### src/rtl/genevr_reg_pkg.sv
// Shared constants and state encoding for the AXI4-Lite to register-bus master.
package genevr_reg_pkg;

    localparam int DEF_DATA_WIDTH     = 32;
    localparam int DEF_ADDR_WIDTH     = 23;
    localparam int DEF_TIMEOUT_CYCLES = 255;

    localparam logic [1:0]  RESP_OKAY   = 2'b00;
    localparam logic [1:0]  RESP_SLVERR = 2'b10;
    localparam logic [31:0] RD_ERR_DATA = 32'hdead_beef;

    typedef enum logic [1:0] {
        IDLE = 2'd0,
        REQ  = 2'd1,
        WAIT = 2'd2,
        RESP = 2'd3
    } state_t;

endpackage

### src/rtl/genevr_reg_master.sv
// AXI4-Lite slave that turns one transaction at a time into a req/ack
// register-bus access, with ack timeout and full-strobe enforcement.
//
// state | meaning
// IDLE  | no transaction; registered readies offered the cycle after a valid
// REQ   | single-cycle reg_req_out strobe
// WAIT  | waiting for reg_ack_in, timeout counter running
// RESP  | bvalid/rvalid held until the AXI master takes the response
module genevr_reg_master
    import genevr_reg_pkg::*;
#(
    parameter int AXI_DATA_WIDTH = DEF_DATA_WIDTH,
    parameter int AXI_ADDR_WIDTH = DEF_ADDR_WIDTH,
    parameter int TIMEOUT_CYCLES = DEF_TIMEOUT_CYCLES
) (
    input  logic                        clk,
    input  logic                        reset_n,
    input  logic [AXI_ADDR_WIDTH-1:0]   s_axi_awaddr,
    input  logic                        s_axi_awvalid,
    output logic                        s_axi_awready,
    input  logic [AXI_DATA_WIDTH-1:0]   s_axi_wdata,
    input  logic [AXI_DATA_WIDTH/8-1:0] s_axi_wstrb,
    input  logic                        s_axi_wvalid,
    output logic                        s_axi_wready,
    output logic [1:0]                  s_axi_bresp,
    output logic                        s_axi_bvalid,
    input  logic                        s_axi_bready,
    input  logic [AXI_ADDR_WIDTH-1:0]   s_axi_araddr,
    input  logic                        s_axi_arvalid,
    output logic                        s_axi_arready,
    output logic [AXI_DATA_WIDTH-1:0]   s_axi_rdata,
    output logic [1:0]                  s_axi_rresp,
    output logic                        s_axi_rvalid,
    input  logic                        s_axi_rready,
    output logic                        reg_req_out,
    output logic                        reg_rd_wr_L_out,
    output logic [AXI_ADDR_WIDTH-1:0]   reg_addr_out,
    output logic [AXI_DATA_WIDTH-1:0]   reg_wr_data_out,
    input  logic                        reg_ack_in,
    input  logic [AXI_DATA_WIDTH-1:0]   reg_rd_data_in
);

    localparam int               CNT_W    = $clog2(TIMEOUT_CYCLES + 1);
    localparam logic [CNT_W-1:0] CNT_LAST = CNT_W'(TIMEOUT_CYCLES - 1);

    state_t                    state;
    state_t                    state_next;
    logic                      wr_rdy;
    logic                      rd_rdy;
    logic                      last_rd;
    logic                      is_rd;
    logic [CNT_W-1:0]          cnt;
    logic [1:0]                resp;
    logic [AXI_DATA_WIDTH-1:0] rdata;
    logic [AXI_ADDR_WIDTH-1:0] addr;
    logic [AXI_DATA_WIDTH-1:0] wdata;
    logic                      rd_wr_l;

    logic wr_elig;
    logic rd_elig;
    logic strb_full;
    logic grant_wr;
    logic grant_rd;
    logic take_wr;
    logic take_rd;
    logic start_bus;
    logic ack_done;
    logic to_done;

    assign wr_elig   = s_axi_awvalid & s_axi_wvalid;
    assign rd_elig   = s_axi_arvalid;
    assign strb_full = &s_axi_wstrb;
    assign start_bus = (take_wr & strb_full) | take_rd;

    always_ff @(posedge clk or negedge reset_n) begin
        if (!reset_n) begin
            state <= IDLE;
        end else begin
            state <= state_next;
        end
    end

    // Ready is registered: a grant in one IDLE cycle raises ready in the next,
    // and the handshake in that cycle moves the FSM on.
    always_comb begin
        state_next = state;
        grant_wr   = 1'b0;
        grant_rd   = 1'b0;
        take_wr    = 1'b0;
        take_rd    = 1'b0;
        ack_done   = 1'b0;
        to_done    = 1'b0;
        case (state)
            IDLE: begin
                if (wr_rdy) begin
                    if (wr_elig) begin
                        take_wr    = 1'b1;
                        state_next = strb_full ? REQ : RESP;
                    end
                end else if (rd_rdy) begin
                    if (rd_elig) begin
                        take_rd    = 1'b1;
                        state_next = REQ;
                    end
                end else if (wr_elig && (!rd_elig || last_rd)) begin
                    grant_wr = 1'b1;
                end else if (rd_elig) begin
                    grant_rd = 1'b1;
                end
            end
            REQ: begin
                state_next = WAIT;
            end
            WAIT: begin
                if (reg_ack_in) begin
                    ack_done   = 1'b1;
                    state_next = RESP;
                end else if (cnt == CNT_LAST) begin
                    to_done    = 1'b1;
                    state_next = RESP;
                end
            end
            RESP: begin
                if (is_rd ? s_axi_rready : s_axi_bready) begin
                    state_next = IDLE;
                end
            end
            default: begin
                state_next = IDLE;
            end
        endcase
    end

    always_ff @(posedge clk or negedge reset_n) begin
        if (!reset_n) begin
            wr_rdy  <= 1'b0;
            rd_rdy  <= 1'b0;
            last_rd <= 1'b1;
            is_rd   <= 1'b0;
            cnt     <= '0;
            resp    <= RESP_OKAY;
            rdata   <= '0;
            addr    <= '0;
            wdata   <= '0;
            rd_wr_l <= 1'b0;
        end else begin
            wr_rdy <= grant_wr;
            rd_rdy <= grant_rd;
            if (take_wr) begin
                last_rd <= 1'b0;
                is_rd   <= 1'b0;
                if (strb_full) begin
                    addr    <= s_axi_awaddr;
                    wdata   <= s_axi_wdata;
                    rd_wr_l <= 1'b0;
                end else begin
                    resp <= RESP_SLVERR;
                end
            end
            if (take_rd) begin
                last_rd <= 1'b1;
                is_rd   <= 1'b1;
                addr    <= s_axi_araddr;
                rd_wr_l <= 1'b1;
            end
            if (start_bus) begin
                cnt <= '0;
            end else if (state == WAIT && cnt != CNT_LAST) begin
                cnt <= cnt + CNT_W'(1);
            end
            if (ack_done) begin
                resp <= RESP_OKAY;
                if (is_rd) begin
                    rdata <= reg_rd_data_in;
                end
            end else if (to_done) begin
                resp <= RESP_SLVERR;
                if (is_rd) begin
                    rdata <= AXI_DATA_WIDTH'(RD_ERR_DATA);
                end
            end
        end
    end

    assign s_axi_awready   = wr_rdy;
    assign s_axi_wready    = wr_rdy;
    assign s_axi_arready   = rd_rdy;
    assign s_axi_bvalid    = (state == RESP) & ~is_rd;
    assign s_axi_rvalid    = (state == RESP) & is_rd;
    assign s_axi_bresp     = resp;
    assign s_axi_rresp     = resp;
    assign s_axi_rdata     = rdata;
    assign reg_req_out     = (state == REQ);
    assign reg_rd_wr_L_out = rd_wr_l;
    assign reg_addr_out    = addr;
    assign reg_wr_data_out = wdata;

endmodule

### config.mk
export PLATFORM = asap7
export DESIGN_NAME = genevr_reg_master
export DESIGN_NICKNAME = d
export VERILOG_FILES = /design/src/rtl/genevr_reg_pkg.sv /design/src/rtl/genevr_reg_master.sv
export SDC_FILE = /design/constraint.sdc
export NUM_CORES = 1
export LEC_CHECK = 0
export ABC_AREA = 1
export BUFFER_PORTS_ARGS = -buffer_cell BUFx4_ASAP7_75t_R
export CAP_MARGIN = 15
export CORE_ASPECT_RATIO = 1.4
export CORE_MARGIN = 0.5
export CORE_UTILIZATION = 45
export CORNER = TC
export CTS_CLUSTER_DIAMETER = 50
export CTS_CLUSTER_SIZE = 40
export DETAILED_ROUTE_END_ITERATION = 12
export PLACE_DENSITY = 0.76
export SETUP_SLACK_MARGIN = 20.0
export SYNTH_ARGS = -nofsm -noshare
export SYNTH_HDL_FRONTEND = slang
export SYNTH_SLANG_ARGS = --single-unit
### constraint.sdc
# times in ps, capacitances in fF
create_clock -name clk -period 270 [get_ports clk]
set_input_delay 13.5 -clock clk [delete_from_list [all_inputs] [get_ports clk]]
set_output_delay 13.5 -clock clk [all_outputs]
set_load 10 [all_outputs]
==> results.yml, run 1 <==
floorplanning:
  die-area_um2: 213.6
  io_pins: 220
  fp-row-count: 59
  die_w_um: 12.50
  chipHeight_um: 17.09
  start_util_pct: 45.66
  core_um2: 182.4
sta:
  tightest_slew_ps: 126.8
  max_freq_mhz: 3967
  period_share_pct: 93.36
  finalClockSkew_ps: 4.218
  setup_viol: 0
  fin_setup_tns_ps: 0
  fin_ws_ps: 17.92
  hold_viol_final: 0
  slew_viol_final: 0
  period_minus_slack_ps: 252.1
  hold_ws_ps: 2.235
  maxSlewHeadroom_pct: 60.37
  rsz0062_at_grt: "yes"
clock_network:
  root_buffer: "BUFx4"
  cts_inserted_buffers: 9
  tritoncts: "built"
  cts.htree.levels: 3
  cts.sinks: 103
  clk_pin_slew_ps: 32
  clock_path_buffers: 2
  insertion_delay_ps: 66
detailed_routing:
  first_pass_iters: 2
  dr.first_iter.drc_count: 102
  wire_per_inst_um: 1.595
  drt_wl_total_um: 2002
  drcViolationCount: 0
  num_vias: 7218
  viasPerCell: 5.751
  drtAntennaViolNets: 0
finish:
  nFillCells: 867
  syn2layout_area_growth_pct: 58.27
  num-nets-final: 1254
  antennaDiodeCount: 0
  drive_gt1_share_pct: 48.28
worst_hold_path:
  hp-start: "s_axi_araddr[11]"
  holdCritPathClass: "primary input to register"
yosys:
  synth.cell_area_um2: 83.27
  yosysWarnings: 1
  yosys_register_bits: 103
  synth_area_leader_cell: "DFFASRHQNx1"
  syn_area_per_cell_um2: 0.1361
  ys_top_cells_by_area: "DFFASRHQNx1, NAND2x1, INVx1, NAND2x2, AOI21x1"
  netlist.area_leader.share_pct: 46.89
  yosys_most_used_dff: "DFFASRHQNx1"
  ys_seq_area_share_pct: 46.89
  async_reset_ff_share_pct: 100.0
  synth.distinct_cells: 31
  synth_cells: 612
global_route:
  grt_pass1_vias: 6925
  grt_overflow: 0
  grt_pass1_wl_um: 3107
  grt_max_degree: 49
  track_usage_pct: 11.40
worst_setup_path:
  reg2reg_depth: 8
  path_class: "register to register"
  crit_required_ps: 321
  arrival_ps: 303
  regToRegSetupSlack_ps: 18
  crit_path_end: "reg_addr_out[18]"
  critPathLaunch: "s_axi_awready"
  cp-start-kind: "register"
  worst_setup_path_end_kind: "register"
  r2r-start: "s_axi_awready"
  worstReg2RegEnd: "reg_addr_out[18]"
  crit_fanout: 7
place:
  place_ws_ps: 7.906
  gp_congestion: 0.5288
  place_hpwl_um: 1309
  port_buffers: 217
power_and_ir_drop:
  p_per_area_nw_per_um2: 19150
  leakage_nw: 116.5
  finalPower_w: 0.002524
  vdd_ir_drop_max_uv: 5349
job:
  maxCapViolations: 0
outcome:
  status: "finished, final reports clean"
-- cells in the mapped netlist, types with 4 or more instances --
| cell type | n |
|---|---|
| OAI21x1 | 15 |
| NOR2x1 | 16 |
| AND2x2 | 5 |
| BUFx3 | 8 |
| INVx1 | 139 |
| AND3x4 | 4 |
| OA21x2 | 26 |
| OR4x1 | 8 |
| INVx2 | 6 |
| NAND2x1 | 73 |
| BUFx2 | 24 |
| AND4x1 | 25 |
| AO21x1 | 35 |
| NOR3x1 | 7 |
| AOI21x1 | 32 |
| AND3x1 | 35 |
| NAND2x2 | 35 |
| DFFASRHQNx1 | 103 |
-- worst max-delay path, stage by stage (launching register included) --
cell and delay [ps]:
DFFASRHQNx1 70, BUFx3 28, INVx4 10, NAND2x2 11, NOR2x2 19, NAND2x2 25
BUFx6f 33, OA21x2 28, NAND2x2 10
-- area by class of cell --
cell class | count | area (µm²) | area share (%)
tie cells | 105 | 4.593 | 3.485
inverters | 145 | 6.576 | 4.989
clock inverters | 5 | 0.4811 | 0.3651
repair buffers | 443 | 41.57 | 31.54
clock buffers | 11 | 1.298 | 0.9846
well taps | 118 | 3.441 | 2.611
flip-flops and latches | 103 | 39.05 | 29.63
multi-input cells | 325 | 34.79 | 26.40
-- kinds of logic (layout without fill, tap and decap cells) --
kind of cell,Yosys count,in the layout,synth area share [%]
DFF,103,103,46.89
buffers and inverters,182,604,11.78
other,2,105,0.1051
AOI/OAI and AO/OA,109,109,13.73
and+or+nand+nor,216,216,27.49
-- metrics by stage --
step | utilization, % | instance area [µm²] | std cells
after floorplan | - | 88.12 | 715
after global placement | 62.09 | 113.2 | 1042
after detailed placement | 62.09 | 113.2 | 1042
after CTS | 70.63 | 128.8 | 1235
after global routing | 72.27 | 131.8 | 1255
final | 72.27 | 131.8 | 1255
-- worst min path at each step --
stage / to / slack, ps / cells past startpoint
6_report: reg_addr_out[11] / 2 / 5
5_1_grt: reg_addr_out[7] / 0.3 / 5
4_1_cts: reg_wr_data_out[21] / 0.6 / 4
3_5_place_dp: s_axi_rdata[14] / 23 / 1
3_3_place_gp: s_axi_rdata[20] / 23 / 1
2_1_floorplan: last_rd / -13 / 0
-- timing repair --
action	4_1_cts	5_1_grt
setup buffers	7	9
cloned	4	2
endpoints found under the hold margin	155	8
resized for setup	21	28
pin swaps	1	50
hold buffers	166	9
endpoints found under the setup margin	42	74
-- power by group --
group | leakage (nW) | switching, W | internal (W)
sequential | 17.0 | 0.0000902 | 0.000601
clock | 2.21 | 0.000156 | 0.0000987
combinational | 97.3 | 0.000979 | 0.000599
-- state kept, by name (all words and copies together), names as in the netlist, 2 cells and up --
name,count
cnt,8
reg_addr_out,23
reg_wr_data_out,32
s_axi_rdata,32
state,2
-- placed cells by master (no fill, tap or decap), types with 2 or more instances in the layout --
cell and instances:
INVx4 6, DFFASRHQNx1 103, AND2x4 3, AND4x1 25, OR4x1 8, NAND2x2 39, BUFx6f 14, NOR3x1 7
BUFx12f 7, BUFx10 2, TIEHIx1 103, NAND3x1 2, OA21x2 26, NOR2x2 3, NOR2x1 14, OAI21x1 15
BUFx2 175, BUFx4 223, INVx2 5, TIELOx1 2, AND2x2 3, BUFx4f 3, AND3x4 4, AOI21x1 32
BUFx3 29, AND3x1 35, AO21x1 35, NAND2x1 69, INVx1 136
-- routing by layer --
layer  routed length (µm)  vias up  global-route usage [%]
M1                      -     2818                       -
M2                    632     3756                   23.52
M3                   1067      520                   25.08
M4                    215      124                   3.596
M5                     86        0                   3.371
M6                      0        0                       0
M7                      0        -                       0
(Power assumes the default switching activity.)
==> run 2: changes to the inputs <==
--- a/config.mk
+++ b/config.mk
@@ -16,7 +16,7 @@
 export CTS_CLUSTER_SIZE = 40
 export DETAILED_ROUTE_END_ITERATION = 12
 export PLACE_DENSITY = 0.76
-export SETUP_SLACK_MARGIN = 20.0
+export SETUP_SLACK_MARGIN = 10.0
 export SYNTH_ARGS = -nofsm -noshare
 export SYNTH_HDL_FRONTEND = slang
 export SYNTH_SLANG_ARGS = --single-unit
==> run 2 against run 1 <==
Effect of this change: non-clock buffer count fell by 30; via count fell by 2.3%; maximum frequency fell by 4.3%; core utilization fell by 2.1 points; highest routed layer unchanged.
==> results.yml, run 2 (same netlist as run 1, synthesis figures left out) <==
sta:
  finalClockSkew_ps: 4.506
  fin_setup_tns_ps: 0
  hold_viol_final: 0
  maxSlewHeadroom_pct: 34.10
  fin_ws_ps: 6.521
  setup_viol: 0
  period_share_pct: 97.58
  rsz0062_at_grt: "yes"
  tightest_slew_ps: 210.9
  period_minus_slack_ps: 263.5
  slew_viol_final: 0
  max_freq_mhz: 3795
place:
  port_buffers: 217
  place_ws_ps: 8.977
  gp_congestion: 0.5320
  place_hpwl_um: 1268
global_route:
  grt_max_degree: 44
  track_usage_pct: 11.13
  grt_pass1_wl_um: 3060
  grt_pass1_vias: 6853
  grt_overflow: 0
finish:
  layout_commonest_cell: "BUFx4"
  syn2layout_area_growth_pct: 53.67
  antennaDiodeCount: 0
  num-nets-final: 1224
  drive_gt1_share_pct: 46.34
  final_cell_mix: "BUFx4, BUFx2, INVx1"
worst_hold_path:
  holdCritPathClass: "primary input to register"
  hold-path-cell-count: 5
  hold_end: "reg_addr_out[3]"
  hp-start: "s_axi_araddr[3]"
outcome:
  status: "finished, final reports clean"
worst_setup_path:
  crit_required_ps: 320
  r2r-start: "s_axi_awready"
  path_class: "register to register"
  cpPeakStageDelay_ps: 84
  arrival_ps: 313
  crit_path_frequent_cell: "AND3x4"
  reg2reg_depth: 5
  critical_path.slowest_cell: "DFFASRHQNx1"
  critPathTopFamily: "simple AND/OR/NAND/NOR gates"
  worst_setup_path_end_kind: "register"
  regToRegSetupSlack_ps: 7
  path_buf_inv: 1
  worstReg2RegEnd: "cnt[0]"
  cp-start-kind: "register"
  crit_fanout: 11
  critPathLaunch: "s_axi_awready"
  crit_chain: "AND2x2, AND3x4, AOI21x1, BUFx6f, AND3x4"
detailed_routing:
  wire_per_inst_um: 1.545
  num_vias: 7054
  drtAntennaViolNets: 0
  drt_wl_total_um: 1893
  first_pass_iters: 4
  drcViolationCount: 0
  viasPerCell: 5.758
  dr.first_iter.drc_count: 158
power_and_ir_drop:
  leakage_nw: 106.7
  p_per_area_nw_per_um2: 19160
  vdd_ir_drop_max_uv: 5208
floorplanning:
  io_pins: 220
  die-area_um2: 213.6
  fp-row-count: 59
  chipHeight_um: 17.09
  start_util_pct: 45.66
  die_w_um: 12.50
  core_um2: 182.4
clock_network:
  cts.htree.levels: 3
  clk_pin_slew_ps: 31
  root_buffer: "BUFx4"
  cts.sinks: 103
  insertion_delay_ps: 66
  cts_inserted_buffers: 9
  clock_path_buffers: 2
  tritoncts: "built"
job:
  maxCapViolations: 0
run 2: cell count changes in the layout (fill, tap and decap cells not counted), moves of 2 or more:
cell and change:
AND2x4 -2, BUFx6f -5, INVx4 -5, AND2x2 +2
INVx3 +3, NAND2x1 +4, BUFx5 +2, BUFx12f -6
BUFx3 -10, BUFx2 -10, NAND2x2 -4, BUFx4f -3
run 2: timing repair:
action,4_1_cts,5_1_grt
gates cloned,0,2
hold buffers,161,4
setup endpoints to repair,61,78
hold endpoints to repair,134,4
resized for setup,6,15
setup buffers,2,5
pin swaps,0,6
run 2: stage by stage:
step	hold slack, ps	total power, W	cells	util (%)	instance area [µm²]
floorplan	-13.17	0.001775	715	-	87.92
global route	0.1359	0.002527	1225	70.16	128.0
global placement	35.29	0.002132	1035	61.66	112.5
finish	3.293	0.002451	1225	70.16	128.0
detailed placement	34.45	0.002141	1035	61.66	112.5
CTS	1.020	0.002435	1214	69.46	126.7
run 2: power breakdown:
part / switching, W / internal, W
clock network: 0.000163 / 0.0000877
logic: 0.000961 / 0.000546
registers: 0.0000916 / 0.000601
run 2: worst max path at each step:
| stage | cells past startpoint | end |
|---|---|---|
| 2_1_floorplan | 7 | cnt[2] |
| 3_3_place_gp | 7 | reg_addr_out[22] |
| 3_5_place_dp | 7 | reg_addr_out[4] |
| 4_1_cts | 4 | s_axi_rvalid |
| 5_1_grt | 6 | reg_addr_out[1] |
| 6_report | 5 | cnt[0] |
run 2: layout make-up:
cell class / count / area (µm²)
inverter: 145 / 6.503
clock inverter: 6 / 1.050
timing repair buffer: 413 / 37.85
tie: 105 / 4.593
fill: 875 / 54.41
sequential: 103 / 39.05
tap: 118 / 3.441
multi-input combinational: 325 / 34.38
clock buffer: 10 / 1.094
run 2: layer usage:
layer  routed length, µm  vias to the layer above  global-route usage [%]
M1                     -                     2758                       -
M2                   615                     3691                   23.25
M3                  1001                      493                   24.74
M4                   205                      112                   3.558
M5                    70                        0                   2.563
M6                     0                        0                       0
M7                     0                        -                       0
run 2: tightest hold or removal path: stages:
cell     delay, ps
BUFx2           15
BUFx4           24
NAND2x1         11
OA21x2          18
NAND2x1          7
==> run 3: changes to the inputs <==
--- a/config.mk
+++ b/config.mk
@@ -9,7 +9,7 @@
 export BUFFER_PORTS_ARGS = -buffer_cell BUFx4_ASAP7_75t_R
 export CAP_MARGIN = 15
 export CORE_ASPECT_RATIO = 1.4
-export CORE_MARGIN = 0.5
+export CORE_MARGIN = 0.75
 export CORE_UTILIZATION = 45
 export CORNER = TC
 export CTS_CLUSTER_DIAMETER = 50
==> run 3 against run 2 <==
Effect of this change: combinational power barely moved; via count decreased by 1.0%; register-to-register slack better by 7 ps; worst setup slack improved by 6.8 ps; critical path type unchanged; sequential power about the same; worst hold slack worse by 0.29 ps; largest power group unchanged; non-clock buffer count unchanged; critical endpoint is now reg_addr_out[14].
==> results.yml, run 3 (same netlist as run 1, synthesis figures left out) <==
worst_setup_path:
  critical_path.slowest_cell: "DFFASRHQNx1"
  crit_chain: "AND2x4, INVx2, NOR2x2, AOI21x1, BUFx10, NAND2x2, NAND2x2"
  crit_path_frequent_cell: "NAND2x2"
  worst_setup_path_end_kind: "register"
  crit_required_ps: 321
  crit_fanout: 18
  cp-start-kind: "register"
  path_class: "register to register"
  arrival_ps: 308
  cpPeakStageDelay_ps: 73
detailed_routing:
  routedLengthm2_um: 670
  wire_per_inst_um: 1.626
  num_vias: 6983
  first_pass_iters: 4
  drcViolationCount: 0
  drtAntennaViolNets: 0
  wl_m4_um: 219
  viasPerCell: 5.700
  dr.first_iter.drc_count: 163
  drt_wl_total_um: 1992
  routed-wl-m3_um: 993
sta:
  finalClockSkew_ps: 4.988
  rsz0062_at_grt: "yes"
  maxSlewHeadroom_pct: 30.28
  period_share_pct: 95.07
  setup_viol: 0
  period_minus_slack_ps: 256.7
  max_freq_mhz: 3896
  slew_viol_final: 0
  tightest_slew_ps: 223.1
  hold_ws_ps: 3.004
  hold_viol_final: 0
finish:
  final_cell_mix: "BUFx4, BUFx2, INVx1"
  syn2layout_area_growth_pct: 53.56
  drive_gt1_share_pct: 46.34
  layout_commonest_cell: "BUFx4"
  final_core_util_pct: 70.12
  antennaDiodeCount: 0
  num-nets-final: 1224
power_and_ir_drop:
  p_per_area_nw_per_um2: 19210
  clockPowerShare_pct: 10.4
  leakage_nw: 106.5
  vdd_ir_drop_max_uv: 5090
  p_sw_share_pct: 49.54
  p_int_w: 0.001239
  p_seq_share_pct: 28.2
  p_switching_w: 0.001217
  power_frac_comb_pct: 61.4
floorplanning:
  start_util_pct: 45.66
  fp-row-count: 59
  core_um2: 182.4
  chipHeight_um: 17.59
  die-area_um2: 228.7
  io_pins: 220
  die_w_um: 13.00
place:
  port_buffers: 217
  gp_congestion: 0.5596
  place_hpwl_um: 1356
clock_network:
  insertion_delay_ps: 67
  root_buffer: "BUFx4"
  clock_path_buffers: 2
  cts.htree.levels: 3
  cts.sinks: 103
  clk_pin_slew_ps: 33
  tritoncts: "built"
  cts_inserted_buffers: 9
job:
  maxCapViolations: 0
global_route:
  grt_overflow: 0
  grt_pass1_vias: 6921
  track_usage_pct: 10.88
  grt_max_degree: 47
  grt_pass1_wl_um: 3192
worst_hold_path:
  holdCritPathClass: "primary input to register"
outcome:
  status: "finished, final reports clean"
-- run 3: cell count changes in the layout (fill, tap and decap cells not counted) --
cell / change
INVx2: +1
BUFx4f: +4
BUFx12f: -1
BUFx10: +2
BUFx6f: -2
BUFx2: -2
BUFx5: -2
BUFx8: -1
INVx4: -1
BUFx3: +2
-- run 3: final cells by class --
cell class	count	area [µm²]
clock buffer	10	1.123
clock inverter	6	1.035
fill	891	54.50
inverter	145	6.488
multi-input combinational	325	34.38
sequential	103	39.05
tap	118	3.441
tie	105	4.593
timing repair buffer	413	37.76
-- run 3: critical path: cells and delay by family (launching register included) --
family,cells,cell delay (ps)
DFF,1,73
and+or+nand+nor,4,77
AOI/OAI and AO/OA,1,23
buffers and inverters,2,55
-- run 3: final timing paths --
path,cells after the start,from,slack [ps],to
min in group asynchronous,5,reset_n,12,last_rd
setup reg to reg,7,state[0],13,reg_addr_out[14]
max in group asynchronous,5,reset_n,160,reg_wr_data_out[20]
setup / recovery,7,state[0],13,reg_addr_out[14]
hold reg to reg,1,s_axi_rdata[14],54,s_axi_rdata[14]
hold / removal,5,s_axi_awaddr[3],3,reg_addr_out[3]
-- run 3: metrics by stage --
stage / power (W) / TNS (ps) / cell area (µm²) / instances / worst slack (ps)
final: 0.002457 / 0 / 127.9 / 1225 / 13.31
after global routing: 0.002537 / 0 / 127.9 / 1225 / 7.317
after CTS: 0.002452 / 0 / 127.1 / 1217 / 10.01
after detailed placement: 0.002153 / 0 / 112.7 / 1037 / 5.375
after global placement: 0.002143 / 0 / 112.7 / 1037 / 9.896
after floorplan: 0.001775 / -19.76 / 87.92 / 715 / -1.904
-- run 3: what timing repair did --
item / CTS / global route
setup buffers: 2 / 6
endpoints found under the setup margin: 27 / 25
endpoints found under the hold margin: 137 / 1
gates cloned: 0 / 1
pin swaps: 1 / 0
hold buffers: 162 / 1
resized for setup: 7 / 5
-- run 3: power groups by stage --
stage | sequential [W] | combinational [W] | clock (W)
floorplan | 0.000706 | 0.00107 | 0
global placement | 0.000708 | 0.00144 | 0
detailed placement | 0.000710 | 0.00144 | 0
CTS | 0.000695 | 0.00150 | 0.000260
global route | 0.000704 | 0.00156 | 0.000272
finish | 0.000694 | 0.00151 | 0.000256
-- run 3: layer usage --
layer | GRT usage, % | vias to the layer above
M1 | - | 2758
M2 | 22.99 | 3578
M3 | 23.02 | 519
M4 | 3.656 | 126
M5 | 3.751 | 2
M6 | 0 | 0
M7 | 0 | -
